[config.mk]
export PLATFORM = asap7
export DESIGN_NAME = segment_scan_ctrl_flat
export DESIGN_NICKNAME = d
export VERILOG_FILES = /design/src/rtl/segment_scan_ctrl_if.sv /design/src/rtl/segment_scan_ctrl.sv /design/src/flat_wrapper.sv
export SDC_FILE = /design/constraint.sdc
export NUM_CORES = 1
export LEC_CHECK = 0
export BUFFER_PORTS_ARGS = -buffer_cell BUFx2_ASAP7_75t_R
export CAP_MARGIN = 25
export CELL_PAD_IN_SITES_DETAIL_PLACEMENT = 0
export CELL_PAD_IN_SITES_GLOBAL_PLACEMENT = 1
export CORE_MARGIN = 1
export CORE_UTILIZATION = 35
export CORNER = BC
export CTS_CLUSTER_SIZE = 16
export DETAILED_ROUTE_END_ITERATION = 10
export GPL_ROUTABILITY_DRIVEN = 1
export PLACE_DENSITY = 0.69
export REMOVE_ABC_BUFFERS = 1
export SYNTH_ARGS = -nofsm -noshare
export SYNTH_HDL_FRONTEND = slang
export SYNTH_SLANG_ARGS = --single-unit
[constraint.sdc]
# times in ps, capacitances in fF
create_clock -name Clock -period 690 [get_ports Clock]
set_clock_uncertainty 15 [all_clocks]
set_input_delay 138 -clock Clock [delete_from_list [all_inputs] [get_ports Clock]]
set_output_delay 138 -clock Clock [all_outputs]
set_load 0.5 [all_outputs]
[src/rtl/segment_scan_ctrl_if.sv]
// Load port of the segment scan controller.
// A valid/ready handshake that carries one nibble per digit.
interface segment_scan_ctrl_if #(
  parameter int NUM_DIGITS = 4
);
  logic                    load_valid;
  logic                    load_ready;
  logic [4*NUM_DIGITS-1:0] load_value;

  modport master (
    output load_valid,
    output load_value,
    input  load_ready
  );

  modport slave (
    input  load_valid,
    input  load_value,
    output load_ready
  );
endinterface

[src/rtl/segment_scan_ctrl.sv]
// Scans one shared seven-segment driver across several digits.
// Display values are double-buffered and committed at frame boundaries.
module segment_scan_ctrl #(
  parameter int NUM_DIGITS   = 4,
  parameter int DWELL_CYCLES = 50000,
  parameter int BLANK_CYCLES = 500
) (
  input  logic                  Clock,
  input  logic                  Reset,
  segment_scan_ctrl_if.slave    load,
  input  logic [NUM_DIGITS-1:0] digit_enable,
  output logic [NUM_DIGITS-1:0] digit_sel,
  output logic [6:0]            segments,
  output logic                  frame_done
);

  localparam int MAXC = (DWELL_CYCLES > BLANK_CYCLES) ?
                        DWELL_CYCLES : BLANK_CYCLES;
  localparam int TW = (MAXC > 1) ? $clog2(MAXC) : 1;
  localparam int IW = $clog2(NUM_DIGITS);
  localparam int DW = 4 * NUM_DIGITS;

  localparam logic [TW-1:0] T_DWELL = TW'(DWELL_CYCLES - 1);
  localparam logic [TW-1:0] T_BLANK = TW'(BLANK_CYCLES - 1);
  localparam logic [IW-1:0] I_LAST  = IW'(NUM_DIGITS - 1);

  typedef enum logic {
    BLANK,
    SHOW
  } state_t;

  state_t                  state_q, state_d;
  logic [TW-1:0]           timer_q, timer_d;
  logic [IW-1:0]           idx_q, idx_d;
  logic [DW-1:0]           display_q, display_d;
  logic [DW-1:0]           shadow_q, shadow_d;
  logic                    pending_q, pending_d;
  logic [NUM_DIGITS-1:0]   en_q;
  logic [3:0]              nib;
  logic                    lit;

  function automatic logic [6:0] seven_segment(
    input logic [3:0] v
  );
    logic [6:0] s;
    case (v)
      4'h0:    s = 7'h40;
      4'h1:    s = 7'h79;
      4'h2:    s = 7'h24;
      4'h3:    s = 7'h30;
      4'h4:    s = 7'h19;
      4'h5:    s = 7'h12;
      4'h6:    s = 7'h02;
      4'h7:    s = 7'h78;
      4'h8:    s = 7'h00;
      4'h9:    s = 7'h10;
      4'hA:    s = 7'h08;
      4'hB:    s = 7'h03;
      4'hC:    s = 7'h46;
      4'hD:    s = 7'h21;
      4'hE:    s = 7'h06;
      default: s = 7'h0E;
    endcase
    return s;
  endfunction

  always_ff @(posedge Clock) begin
    if (Reset) begin
      state_q   <= BLANK;
      timer_q   <= '0;
      idx_q     <= '0;
      display_q <= '0;
      shadow_q  <= '0;
      pending_q <= 1'b0;
      en_q      <= '0;
    end else begin
      state_q   <= state_d;
      timer_q   <= timer_d;
      idx_q     <= idx_d;
      display_q <= display_d;
      shadow_q  <= shadow_d;
      pending_q <= pending_d;
      en_q      <= digit_enable;
    end
  end

  always_comb begin
    state_d    = state_q;
    timer_d    = timer_q + TW'(1);
    idx_d      = idx_q;
    display_d  = display_q;
    shadow_d   = shadow_q;
    pending_d  = pending_q;
    frame_done = 1'b0;
    unique case (state_q)
      BLANK: begin
        if (timer_q == T_BLANK) begin
          state_d = SHOW;
          timer_d = '0;
        end
      end
      SHOW: begin
        frame_done = (idx_q == I_LAST) &&
                     (timer_q == T_DWELL);
        if (timer_q == T_DWELL) begin
          state_d = BLANK;
          timer_d = '0;
          idx_d   = (idx_q == I_LAST) ?
                    '0 : idx_q + IW'(1);
        end
      end
    endcase
    // Commit needs pending=1 and accept needs pending=0,
    // so a boundary-cycle load waits for the next frame.
    if (frame_done && pending_q) begin
      display_d = shadow_q;
      pending_d = 1'b0;
    end
    if (load.load_valid && !pending_q) begin
      shadow_d  = load.load_value;
      pending_d = 1'b1;
    end
  end

  assign load.load_ready = !pending_q;

  always_comb begin
    nib = 4'h0;
    lit = 1'b0;
    for (int k = 0; k < NUM_DIGITS; k++) begin
      if (IW'(k) == idx_q) begin
        nib = display_q[4*k +: 4];
        lit = en_q[k];
      end
    end
  end

  always_comb begin
    digit_sel = '0;
    segments  = 7'h7F;
    if (state_q == SHOW && lit) begin
      digit_sel = NUM_DIGITS'(1) << idx_q;
      segments  = seven_segment(nib);
    end
  end

endmodule

[src/flat_wrapper.sv]
// flat-port wrapper written by rule: the top's interface ports become plain ports
module segment_scan_ctrl_flat 
#(
  parameter int NUM_DIGITS   = 4,
  parameter int DWELL_CYCLES = 50000,
  parameter int BLANK_CYCLES = 500
)
  (Clock, Reset, digit_enable, digit_sel, segments, frame_done, load_load_valid, load_load_value, load_load_ready);
  segment_scan_ctrl_if #(.NUM_DIGITS(NUM_DIGITS)) load_i ();
  input  logic Clock;
  input  logic Reset;
  input  logic [NUM_DIGITS-1:0] digit_enable;
  output logic [NUM_DIGITS-1:0] digit_sel;
  output logic [6:0] segments;
  output logic frame_done;
  input wire logic [$bits(load_i.load_valid)-1:0] load_load_valid;
  input wire logic [$bits(load_i.load_value)-1:0] load_load_value;
  output wire logic [$bits(load_i.load_ready)-1:0] load_load_ready;
  assign load_i.load_valid = load_load_valid;
  assign load_i.load_value = load_load_value;
  assign load_load_ready = load_i.load_ready;
  segment_scan_ctrl #(.NUM_DIGITS(NUM_DIGITS), .DWELL_CYCLES(DWELL_CYCLES), .BLANK_CYCLES(BLANK_CYCLES)) u_core (.Clock(Clock), .Reset(Reset), .load(load_i), .digit_enable(digit_enable), .digit_sel(digit_sel), .segments(segments), .frame_done(frame_done));
endmodule
==> results of run 1 <==
-- final cells by class --
class | instances | share of cell area
Inverter | 30 | 0.0289
Timing Repair Buffer | 35 | 0.0562
Tap cell | 78 | 0.0501
Sequential cell | 56 | 0.360
Clock inverter | 3 | 0.00610
Clock buffer | 5 | 0.0112
Multi-Input combinational cell | 204 | 0.488
-- cell usage after synthesis --
cell type,instances
AOI221x1,1
AOI22x1,2
AOI21x1,3
INVx1,30
OR3x1,11
BUFx3,2
AND3x2,1
BUFx2,16
OR4x1,8
XNOR2x2,2
DFFHQNx1,56
AND3x1,13
AND2x2,24
MAJx2,1
AND2x4,1
AOI211x1,2
AO21x1,4
BUFx6f,1
OR5x1,3
XOR2x2,4
OR2x2,5
OA211x2,35
OAI21x1,4
AND4x1,8
NAND2x1,52
NAND3x1,2
AO221x1,8
NOR2x1,2
AO211x2,8
-- worst max path at each step --
stage	from	to	slack (ps)	depth (start not counted)
floorplan	u_core.idx_q[1]$_SDFFE_PP0P_	segments[5]	302	5
finish	u_core.idx_q[1]$_SDFFE_PP0P_	segments[5]	216	6
global route	u_core.idx_q[1]$_SDFFE_PP0P_	segments[5]	199	6
global placement	u_core.idx_q[1]$_SDFFE_PP0P_	segments[5]	271	6
detailed placement	u_core.idx_q[1]$_SDFFE_PP0P_	segments[5]	265	6
CTS	u_core.idx_q[1]$_SDFFE_PP0P_	segments[5]	213	6
-- placed cells by master, fill, tap and decap left out, drive strengths merged --
| cell type | instances |
|---|---|
| AND2 | 25 |
| AND3 | 14 |
| AND4 | 8 |
| AO21 | 4 |
| AO211 | 8 |
| AO221 | 8 |
| AOI21 | 3 |
| AOI211 | 2 |
| AOI22 | 2 |
| AOI221 | 1 |
| BUF | 40 |
| DFFHQN | 56 |
| INV | 33 |
| MAJ | 1 |
| NAND2 | 52 |
| NAND3 | 2 |
| NOR2 | 2 |
| OA211 | 35 |
| OAI21 | 4 |
| OR2 | 5 |
| OR3 | 11 |
| OR4 | 8 |
| OR5 | 3 |
| XNOR2 | 2 |
| XOR2 | 4 |
-- worst min-delay path: stages (launching register included) --
cell and delay, ps:
DFFHQNx1 43, NAND2x1 7, AND3x1 12
-- power by group through the flow --
stage	clock network [mW]	logic, mW	registers [mW]
after floorplan	0	0.0123	0.133
after global placement	0	0.0167	0.134
after detailed placement	0	0.0168	0.134
after CTS	0.0650	0.0168	0.129
after global routing	0.0678	0.0177	0.129
final	0.0635	0.0166	0.129
-- per-stage QoR --
step	util	total power, mW	area [µm²]	cells	hold WS (ps)
final	0.399	0.209	45.4	411	32.7
after global routing	0.399	0.215	45.4	411	35.1
after CTS	0.399	0.211	45.4	411	33.3
after detailed placement	0.392	0.151	44.6	403	32.5
after global placement	0.392	0.151	44.6	403	32.4
after floorplan	-	0.146	39.8	290	30.3
-- flip-flops by register name, indices dropped and copies added (netlist names) --
name and count:
u_core.display_q 16, u_core.state_q 1, u_core.idx_q 2, u_core.timer_q 16, u_core.shadow_q 16, u_core.en_q 4, u_core.pending_q 1
-- cell families after synthesis --
group                    count (synthesis)  synth area share
AO/OA/AOI/OAI                           67             0.221
XOR/XNOR                                 6            0.0233
adder cells (fa/ha/maj)                  1           0.00318
buffers and inverters                   49            0.0678
flip-flops                              56             0.396
AND/OR/NAND/NOR                        130             0.289
-- routing by layer --
layer | global-route usage | vias to the layer above
M2 | 0.128 | 1371
M5 | 0.0195 | 0
M6 | 0 | 0
M4 | 0.0169 | 21
M1 | - | 1124
M3 | 0.0846 | 78
M7 | 0 | -
==> run_results.csv, run 1 <==
group,metric,value,unit
sta,max_freq,2.11,GHz
sta,fin_setup_tns,0,ps
pwr,cellLeakagePower,28.0,nW
logic_synthesis,yosysWarnings,1,
cts,cts_sinks,56,
logic_synthesis,syn_inst,309,
floorplan,die-area,165,µm²
worst_setup_path,crit_slowest_cell,"DFFHQNx1",
logic_synthesis,ys_types,29,
logic_synthesis,synth-seq-cells,56,
cts,postCtsSetupRepairBufs,0,
cts,cts_htree_levels,2,
grt,grt_use_total,0.0503,
worst_setup_path,crit_fanout,19,
pwr,internal-power,156,µW
pwr,power.share.clock,0.304,
routing,drt_iter0_markers,33,
floorplan,die_h,12.9,µm
cts,tritoncts,"built",
pwr,vdd_drop_max,0.00158,V
worst_setup_path,worstPathArrival,321,ps
worst_setup_path,worstSetupStartpointType,"flip-flop",
routing,vias_per_cell,6.31,
sta,min_period_over_period,0.688,
pwr,p_seq_frac,0.617,
worst_setup_path,worst_r2r_endpoint,"u_core.pending_q$_SDFFE_PP0P_",
hold_path,hold_path_class,"flip-flop to flip-flop",
cts,cts-resized-gates,0,
logic_synthesis,syn-cell-area,41.3,µm²
place,hpwl,476,µm
cts,hold_buffers,0,
pwr,p_sw,52.7,µW
pwr,pwr-share-comb,0.079,
place,io_buffers,35,
worst_setup_path,max_stage_delay,77,ps
cells_and_area,drive_above_1_share,0.372,
logic_synthesis,yosys.area.top_type,"DFFHQNx1",
cts,cts-root-buf,"BUFx4",
cells_and_area,ff_latch_area,16.3,µm²
cells_and_area,area_growth,10.0,%
pwr,swShare,0.252,
routing,wl_m2,320,µm
hold_path,holdPathStages,2,
worst_setup_path,critPathKind,"flip-flop to output pin",
cells_and_area,diodes,0,
place,gp_routability_congestion,0.524,
floorplan,num_rows,39,
logic_synthesis,synth_top_area_share,0.396,
worst_setup_path,end_kind,"output pin",
cts,cts.path.max_buffers,2,
logic_synthesis,seq_area_frac_synth,0.396,
sta,hold_violations,0,
floorplan,coreArea,114,µm²
grt,grt_first_pass_wirelength,1100,µm
sta,setup_viol_count_final,0,
routing,vias,2594,
worst_setup_path,r2r_start,"u_core.idx_q[0]$_SDFFE_PP0P_",
floorplan,start_util,0.363,
routing,drt-pass1-iter-count,4,
sta,tightest_slew,199,ps
routing,wirelength,665,µm
logic_synthesis,synth_area_per_cell,0.134,µm²
hold_path,min-delay-start,"u_core.timer_q[10]$_SDFF_PP0_",
worst_setup_path,path_delay_family,"buffers and inverters",
routing,m4_length,40,µm
worst_setup_path,critical_path.cell_chain,"INVx1 > AO211x2 > NAND2x1 > MAJx2 > AO221x1 > BUFx2",
worst_setup_path,required,537,ps
cells_and_area,nets,355,
routing,wl_per_cell,1.62,µm
sta,setup_ws,216,ps
flow_run,cap_violations,0,
cells_and_area,nFillCells,586,
routing,top_layer,"M5",
status,status,"completed",
sta,final.min_clock_period,474,ps
cts,cts_made_buffers,5,
sta,rsz0062_at_grt,"false",
grt,grt_pass1_vias,2451,
worst_setup_path,critPathBufInv,2,
cts,path_clk_slew,24,ps
grt,grt-ovfl-total,0,
routing,drcViolationCount,0,
pwr,power_density,4610,nW/µm²
worst_setup_path,r2r_slack,390,ps
place,dp_slack,265,ps
logic_synthesis,synthTopCellsByArea,"DFFHQNx1, NAND2x1, OA211x2",
cts,clk_latency,45,ps
routing,m3WireLength,281,µm
routing,antenna_left,0,
worst_setup_path,worst_r2r_path_depth,3,
floorplan,num_io_pins,36,
floorplan,die_w,12.9,µm
sta,relSlewSlack,0.377,
hold_path,min_to,"u_core.timer_q[10]$_SDFF_PP0_",
grt,grt_max_degree,49,
sta,drv_slew,0,
cells_and_area,multi_input_area,22.1,µm²
No activity file was read; power rests on OpenSTA's default activity.
==> run 2: changes to the inputs <==
--- a/config.mk
+++ b/config.mk
@@ -5,6 +5,7 @@
 export SDC_FILE = /design/constraint.sdc
 export NUM_CORES = 1
 export LEC_CHECK = 0
+export ABC_AREA = 1
 export BUFFER_PORTS_ARGS = -buffer_cell BUFx2_ASAP7_75t_R
 export CAP_MARGIN = 25
 export CELL_PAD_IN_SITES_DETAIL_PLACEMENT = 0
==> constraint.sdc (replaced) <==
# times in ps, capacitances in fF
create_clock -name Clock -period 490 [get_ports Clock]
set_clock_uncertainty 15 [all_clocks]
set_input_delay 98 -clock Clock [delete_from_list [all_inputs] [get_ports Clock]]
set_output_delay 98 -clock Clock [all_outputs]
set_load 0.5 [all_outputs]
==> run_results.csv, run 2 <==
group,metric,value,unit
hold_path,hold_path_class,"flip-flop to flip-flop",
pwr,cellLeakagePower,32.6,nW
routing,vias,2799,
status,status,"completed",
cts,cts-resized-gates,0,
sta,hold_violations,0,
logic_synthesis,synth_top_area_share,0.351,
sta,fin_setup_tns,0,ps
grt,grt-ovfl-total,0,
routing,wl_per_cell,1.58,µm
pwr,vdd_drop_max,0.00221,V
floorplan,die-area,183,µm²
sta,min_period_over_period,0.814,
logic_synthesis,synth_area_per_cell,0.130,µm²
cells_and_area,nets,409,
logic_synthesis,ys_types,36,
pwr,p_seq_frac,0.556,
routing,drt_iter0_markers,28,
logic_synthesis,syn_inst,357,
cts,cts_htree_levels,2,
logic_synthesis,seq_area_frac_synth,0.351,
routing,antenna_left,0,
cts,clk_latency,47,ps
cells_and_area,final_cell_mix,"DFFHQNx1, INVx1, NAND2x1",
flow_run,cap_violations,0,
worst_setup_path,path_delay_family,"flip-flops",
grt,grt_pass1_vias,2745,
grt,grt_first_pass_wirelength,1260,µm
logic_synthesis,synth_most_common_cell,"DFFHQNx1",
cts,cts_sinks,56,
cells_and_area,largest_registers,"u_core.display_q (16), u_core.shadow_q (16), u_core.timer_q (16)",
cts,cts_made_buffers,5,
worst_setup_path,required,377,ps
floorplan,num_io_pins,36,
sta,rsz0062_at_grt,"false",
cts,cts.path.max_buffers,2,
floorplan,die_w,13.5,µm
cts,cts-root-buf,"BUFx4",
worst_setup_path,crit_fanout,10,
floorplan,start_util,0.357,
worst_setup_path,critical_path.cell_chain,"NOR2x2 > INVx4 > OAI21x1 > OAI21x1 > INVx4 > NAND2x2 > INVx2 > AOI21x1 > OAI21x1 > BUFx2",
pwr,internal-power,246,µW
grt,grt_use_total,0.0538,
logic_synthesis,synthTopCellsByArea,"DFFHQNx1, OAI21x1, NAND2x1",
place,io_buffers,35,
routing,wirelength,745,µm
logic_synthesis,ys.flop_type,"DFFHQNx1",
cells_and_area,area_growth,10.8,%
floorplan,coreArea,130,µm²
routing,vias_per_cell,5.94,
worst_setup_path,end_kind,"output pin",
place,dp_slack,144,ps
worst_setup_path,worstPathArrival,286,ps
sta,relSlewSlack,0.328,
sta,tightest_slew,215,ps
cts,hold_buffers,0,
worst_setup_path,crit_slowest_cell,"DFFHQNx1",
grt,grt.busiest_layer,"M2",
cells_and_area,diodes,0,
pwr,power_density,6330,nW/µm²
logic_synthesis,synth_common_cells,"DFFHQNx1, INVx1, NAND2x1, OAI21x1, NOR2x1",
sta,final.min_clock_period,399,ps
cells_and_area,fin_util,0.395,
grt,use_m3,0.0949,
pwr,swShare,0.245,
worst_setup_path,worstSetupStartpointType,"flip-flop",
routing,drt-pass1-iter-count,2,
cells_and_area,nFillCells,689,
sta,setup_viol_count_final,0,
place,hpwl,557,µm
logic_synthesis,yosys.area.top_type,"DFFHQNx1",
grt,grtUsagem4,0.0141,
cts,path_clk_slew,26,ps
floorplan,num_rows,42,
cells_and_area,drive_above_1_share,0.351,
cts,tritoncts,"built",
cts,postCtsSetupRepairBufs,0,
sta,drv_slew,0,
worst_setup_path,max_stage_delay,76,ps
worst_setup_path,critPathKind,"flip-flop to output pin",
grt,gr-usage-m2,0.136,
floorplan,die_h,13.5,µm
logic_synthesis,synth-async-reset-ratio,0,
pwr,pwr-share-comb,0.074,
cells_and_area,mostFrequentLayoutCell,"DFFHQNx1",
routing,drcViolationCount,0,
sta,max_freq,2.51,GHz
logic_synthesis,syn-cell-area,46.5,µm²
pwr,p_sw,80.0,µW
worst_setup_path,critPathBufInv,4,
logic_synthesis,yosysWarnings,1,
worst_setup_path,cpMostUsedCell,"OAI21x1",
pwr,finalPower,326,µW
grt,grt_max_degree,34,
sta,setup_ws,91.2,ps
place,gp_routability_congestion,0.528,
pwr,power.share.clock,0.370,
logic_synthesis,synth-seq-cells,56,
-- run 2: layer usage --
| layer | vias to the layer above | routed length [µm] |
|---|---|---|
| M3 | 69 | 327 |
| M7 | - | 0 |
| M2 | 1509 | 355 |
| M4 | 21 | 36 |
| M1 | 1200 | - |
| M5 | 0 | 25 |
| M6 | 0 | 0 |
-- run 2: cells by family after synthesis --
logic type | Yosys count | share of synthesized area
AND/OR/NAND/NOR | 147 | 0.336
AO/OA/AOI/OAI | 83 | 0.206
buffers and inverters | 64 | 0.0824
flip-flops | 56 | 0.351
XOR/XNOR | 7 | 0.0241
-- run 2: area by class of cell --
cell class	instances	area, µm²	area share
Clock buffer	6	0.948	0.0184
Clock inverter	2	0.452	0.00876
Inverter	49	2.29	0.0444
Multi-Input combinational cell	237	26.4	0.511
Sequential cell	56	16.3	0.317
Tap cell	84	2.45	0.0475
Timing Repair Buffer	37	2.73	0.0529
-- run 2: worst register-to-register path, stage delays in order, from the launching register on --
cell	delay, ps
DFFHQNx1	54
INVx1	24
NAND3x1	19
NOR2x1	17
NAND3x2	22
NOR3x2	54
AND2x2	45
NOR2x2	8
-- run 2: power by group through the flow --
stage	logic, mW	clock network [mW]	registers, mW
after floorplan	0.0174	0	0.188
after global placement	0.0243	0	0.188
after detailed placement	0.0244	0	0.188
after CTS	0.0245	0.123	0.182
after global routing	0.0259	0.127	0.182
final	0.0242	0.121	0.182
-- run 2: path summary, 6_finish.rpt --
check	startpoint	end	slack, ps	cells past startpoint
setup / recovery	u_core.idx_q[0]$_SDFFE_PP0P_	segments[1]	91	10
setup reg to reg	u_core.state_q$_SDFF_PP0_	u_core.display_q[5]$_SDFFE_PP0P_	224	7
hold / removal	u_core.timer_q[11]$_SDFF_PP0_	u_core.timer_q[11]$_SDFF_PP0_	32	1
hold reg to reg	u_core.timer_q[11]$_SDFF_PP0_	u_core.timer_q[11]$_SDFF_PP0_	32	1
-- run 2: metrics by stage --
step	instance area (µm²)	hold WS (ps)	cells
after global routing	51.6	35.4	471
final	51.6	32.3	471
after detailed placement	50.2	31.4	463
after floorplan	45.0	29.6	342
after CTS	51.6	32.4	471
after global placement	50.2	31.1	463
==> run 3: changes to the inputs <==
==> constraint.sdc (replaced) <==
# times in ps, capacitances in fF
create_clock -name Clock -period 395 [get_ports Clock]
set_clock_uncertainty 15 [all_clocks]
set_input_delay 79 -clock Clock [delete_from_list [all_inputs] [get_ports Clock]]
set_output_delay 79 -clock Clock [all_outputs]
set_load 0.5 [all_outputs]
==> run_results.csv, run 3 (synthesized netlist as in run 2, its figures left out) <==
group,metric,value,unit
place,hpwl,558,µm
floorplan,coreArea,130,µm²
cells_and_area,final_cell_mix,"DFFHQNx1, INVx1, NAND2x1",
cts,path_clk_slew,25,ps
flow_run,cap_violations,0,
routing,antenna_left,0,
worst_setup_path,required,301,ps
routing,m4_length,43,µm
grt,grt_first_pass_wirelength,1280,µm
routing,wl_m2,335,µm
cts,clk_latency,47,ps
worst_setup_path,worst_r2r_endpoint,"u_core.display_q[0]$_SDFFE_PP0P_",
routing,wl_per_cell,1.57,µm
worst_setup_path,end_kind,"output pin",
sta,max_freq,2.63,GHz
sta,whs,26.5,ps
cells_and_area,design_area,51.7,µm²
sta,drv_slew,0,
routing,wirelength,740,µm
worst_setup_path,crit_fanout,10,
cts,cts-root-buf,"BUFx4",
pwr,power_density,7810,nW/µm²
cells_and_area,largest_registers,"u_core.display_q (16), u_core.shadow_q (16), u_core.timer_q (16)",
cts,cts_sinks,56,
sta,min_period_over_period,0.963,
cells_and_area,diodes,0,
grt,grt_pass1_vias,2809,
cts,hold_buffers,0,
hold_path,hold_path_class,"primary input to flip-flop",
hold_path,min_to,"u_core.en_q[3]$_SDFF_PP0_",
cells_and_area,layout.cells.non_filler,472,
routing,m3WireLength,337,µm
cts,cts_made_buffers,5,
floorplan,die_w,13.5,µm
routing,drt-pass1-iter-count,2,
cts,cts_htree_levels,2,
pwr,cellLeakagePower,32.7,nW
routing,drcViolationCount,0,
cts,tritoncts,"built",
worst_setup_path,worstSetupStartpointType,"flip-flop",
routing,vias,2824,
cts,postCtsSetupRepairBufs,0,
worst_setup_path,max_stage_delay,73,ps
cells_and_area,mostFrequentLayoutCell,"DFFHQNx1",
sta,rsz0062_at_grt,"false",
floorplan,num_io_pins,36,
pwr,vdd_drop_max,0.00266,V
floorplan,start_util,0.357,
hold_path,min-delay-start,"digit_enable[3]",
cells_and_area,area_growth,11.0,%
floorplan,num_rows,42,
worst_setup_path,critPathKind,"flip-flop to output pin",
routing,drt_iter0_markers,71,
sta,final.min_clock_period,380,ps
sta,setup_viol_count_final,0,
worst_setup_path,critical_path.cell_chain,"NAND2x2 > INVx1 > AO22x1 > OAI21x1 > INVx1 > OA21x2 > OAI21x1 > BUFx2",
worst_setup_path,worst_r2r_path_depth,7,
floorplan,die_h,13.5,µm
place,dpl_cell_area,50.3,µm²
worst_setup_path,cp-startpoint,"u_core.idx_q[0]$_SDFFE_PP0P_",
cts,cts.path.max_buffers,2,
place,io_buffers,35,
cts,cts-resized-gates,0,
grt,grt_max_degree,34,
sta,relSlewSlack,0.430,
sta,fin_setup_tns,0,ps
hold_path,holdPathStages,2,
status,status,"completed",
worst_setup_path,worstPathArrival,286,ps
cells_and_area,drive_above_1_share,0.353,
worst_setup_path,crit_slowest_cell,"DFFHQNx1",
worst_setup_path,r2r_slack,128,ps
worst_setup_path,r2r_start,"u_core.timer_q[11]$_SDFF_PP0_",
place,gp_routability_congestion,0.523,
sta,tightest_slew,182,ps
grt,grt-ovfl-total,0,
grt,grt_use_total,0.0545,
sta,hold_violations,0,
routing,vias_per_cell,5.98,
cells_and_area,nets,410,
place,place_inst,464,
floorplan,die-area,183,µm²
-- run 3: cell count changes in the layout (fill, tap and decap cells not counted), sizes merged --
cell / delta
BUF: +1
-- run 3: power breakdown --
part,switching [mW],internal (mW),total [mW]
logic,0.0140,0.0154,0.0294
registers,0.00549,0.220,0.225
clock network,0.0789,0.0699,0.149
-- run 3: critical path: cells and delay by family, from the launching register on --
family,cells,cell delay [ps]
buffers and inverters,3,51
and+or+nand+nor,1,33
DFF,1,73
AOI/OAI and AO/OA,4,81
-- run 3: how the worst max path moves through the flow --
stage / end / slack (ps) / depth (start not counted)
floorplan: segments[0] / 96 / 8
detailed placement: segments[5] / 67 / 8
global placement: segments[0] / 72 / 8
finish: segments[5] / 15 / 8
global route: segments[5] / 3 / 8
CTS: segments[5] / 13 / 8
-- run 3: through the flow --
step / worst slack, ps / utilization / power, mW
after floorplan: 95.7 / - / 0.255
after global placement: 71.9 / 0.385 / 0.263
after detailed placement: 66.6 / 0.385 / 0.263
after CTS: 13.3 / 0.396 / 0.407
after global routing: 3.15 / 0.396 / 0.415
final: 14.6 / 0.396 / 0.403
-- run 3: area by class of cell --
type | instances | area [µm²]
sequential | 56 | 16.3
fill | 680 | 78.8
inverter | 49 | 2.29
tap | 84 | 2.45
multi-input combinational | 237 | 26.4
timing repair buffer | 38 | 2.81
clock inverter | 2 | 0.452
clock buffer | 6 | 0.948
-- run 3: routing by layer --
metal | global-route usage | part of all wire
M4 | 0.0159 | 0.058
M7 | 0 | 0
M2 | 0.133 | 0.45
M3 | 0.0999 | 0.46
M5 | 0.0185 | 0.031
M6 | 0 | 0
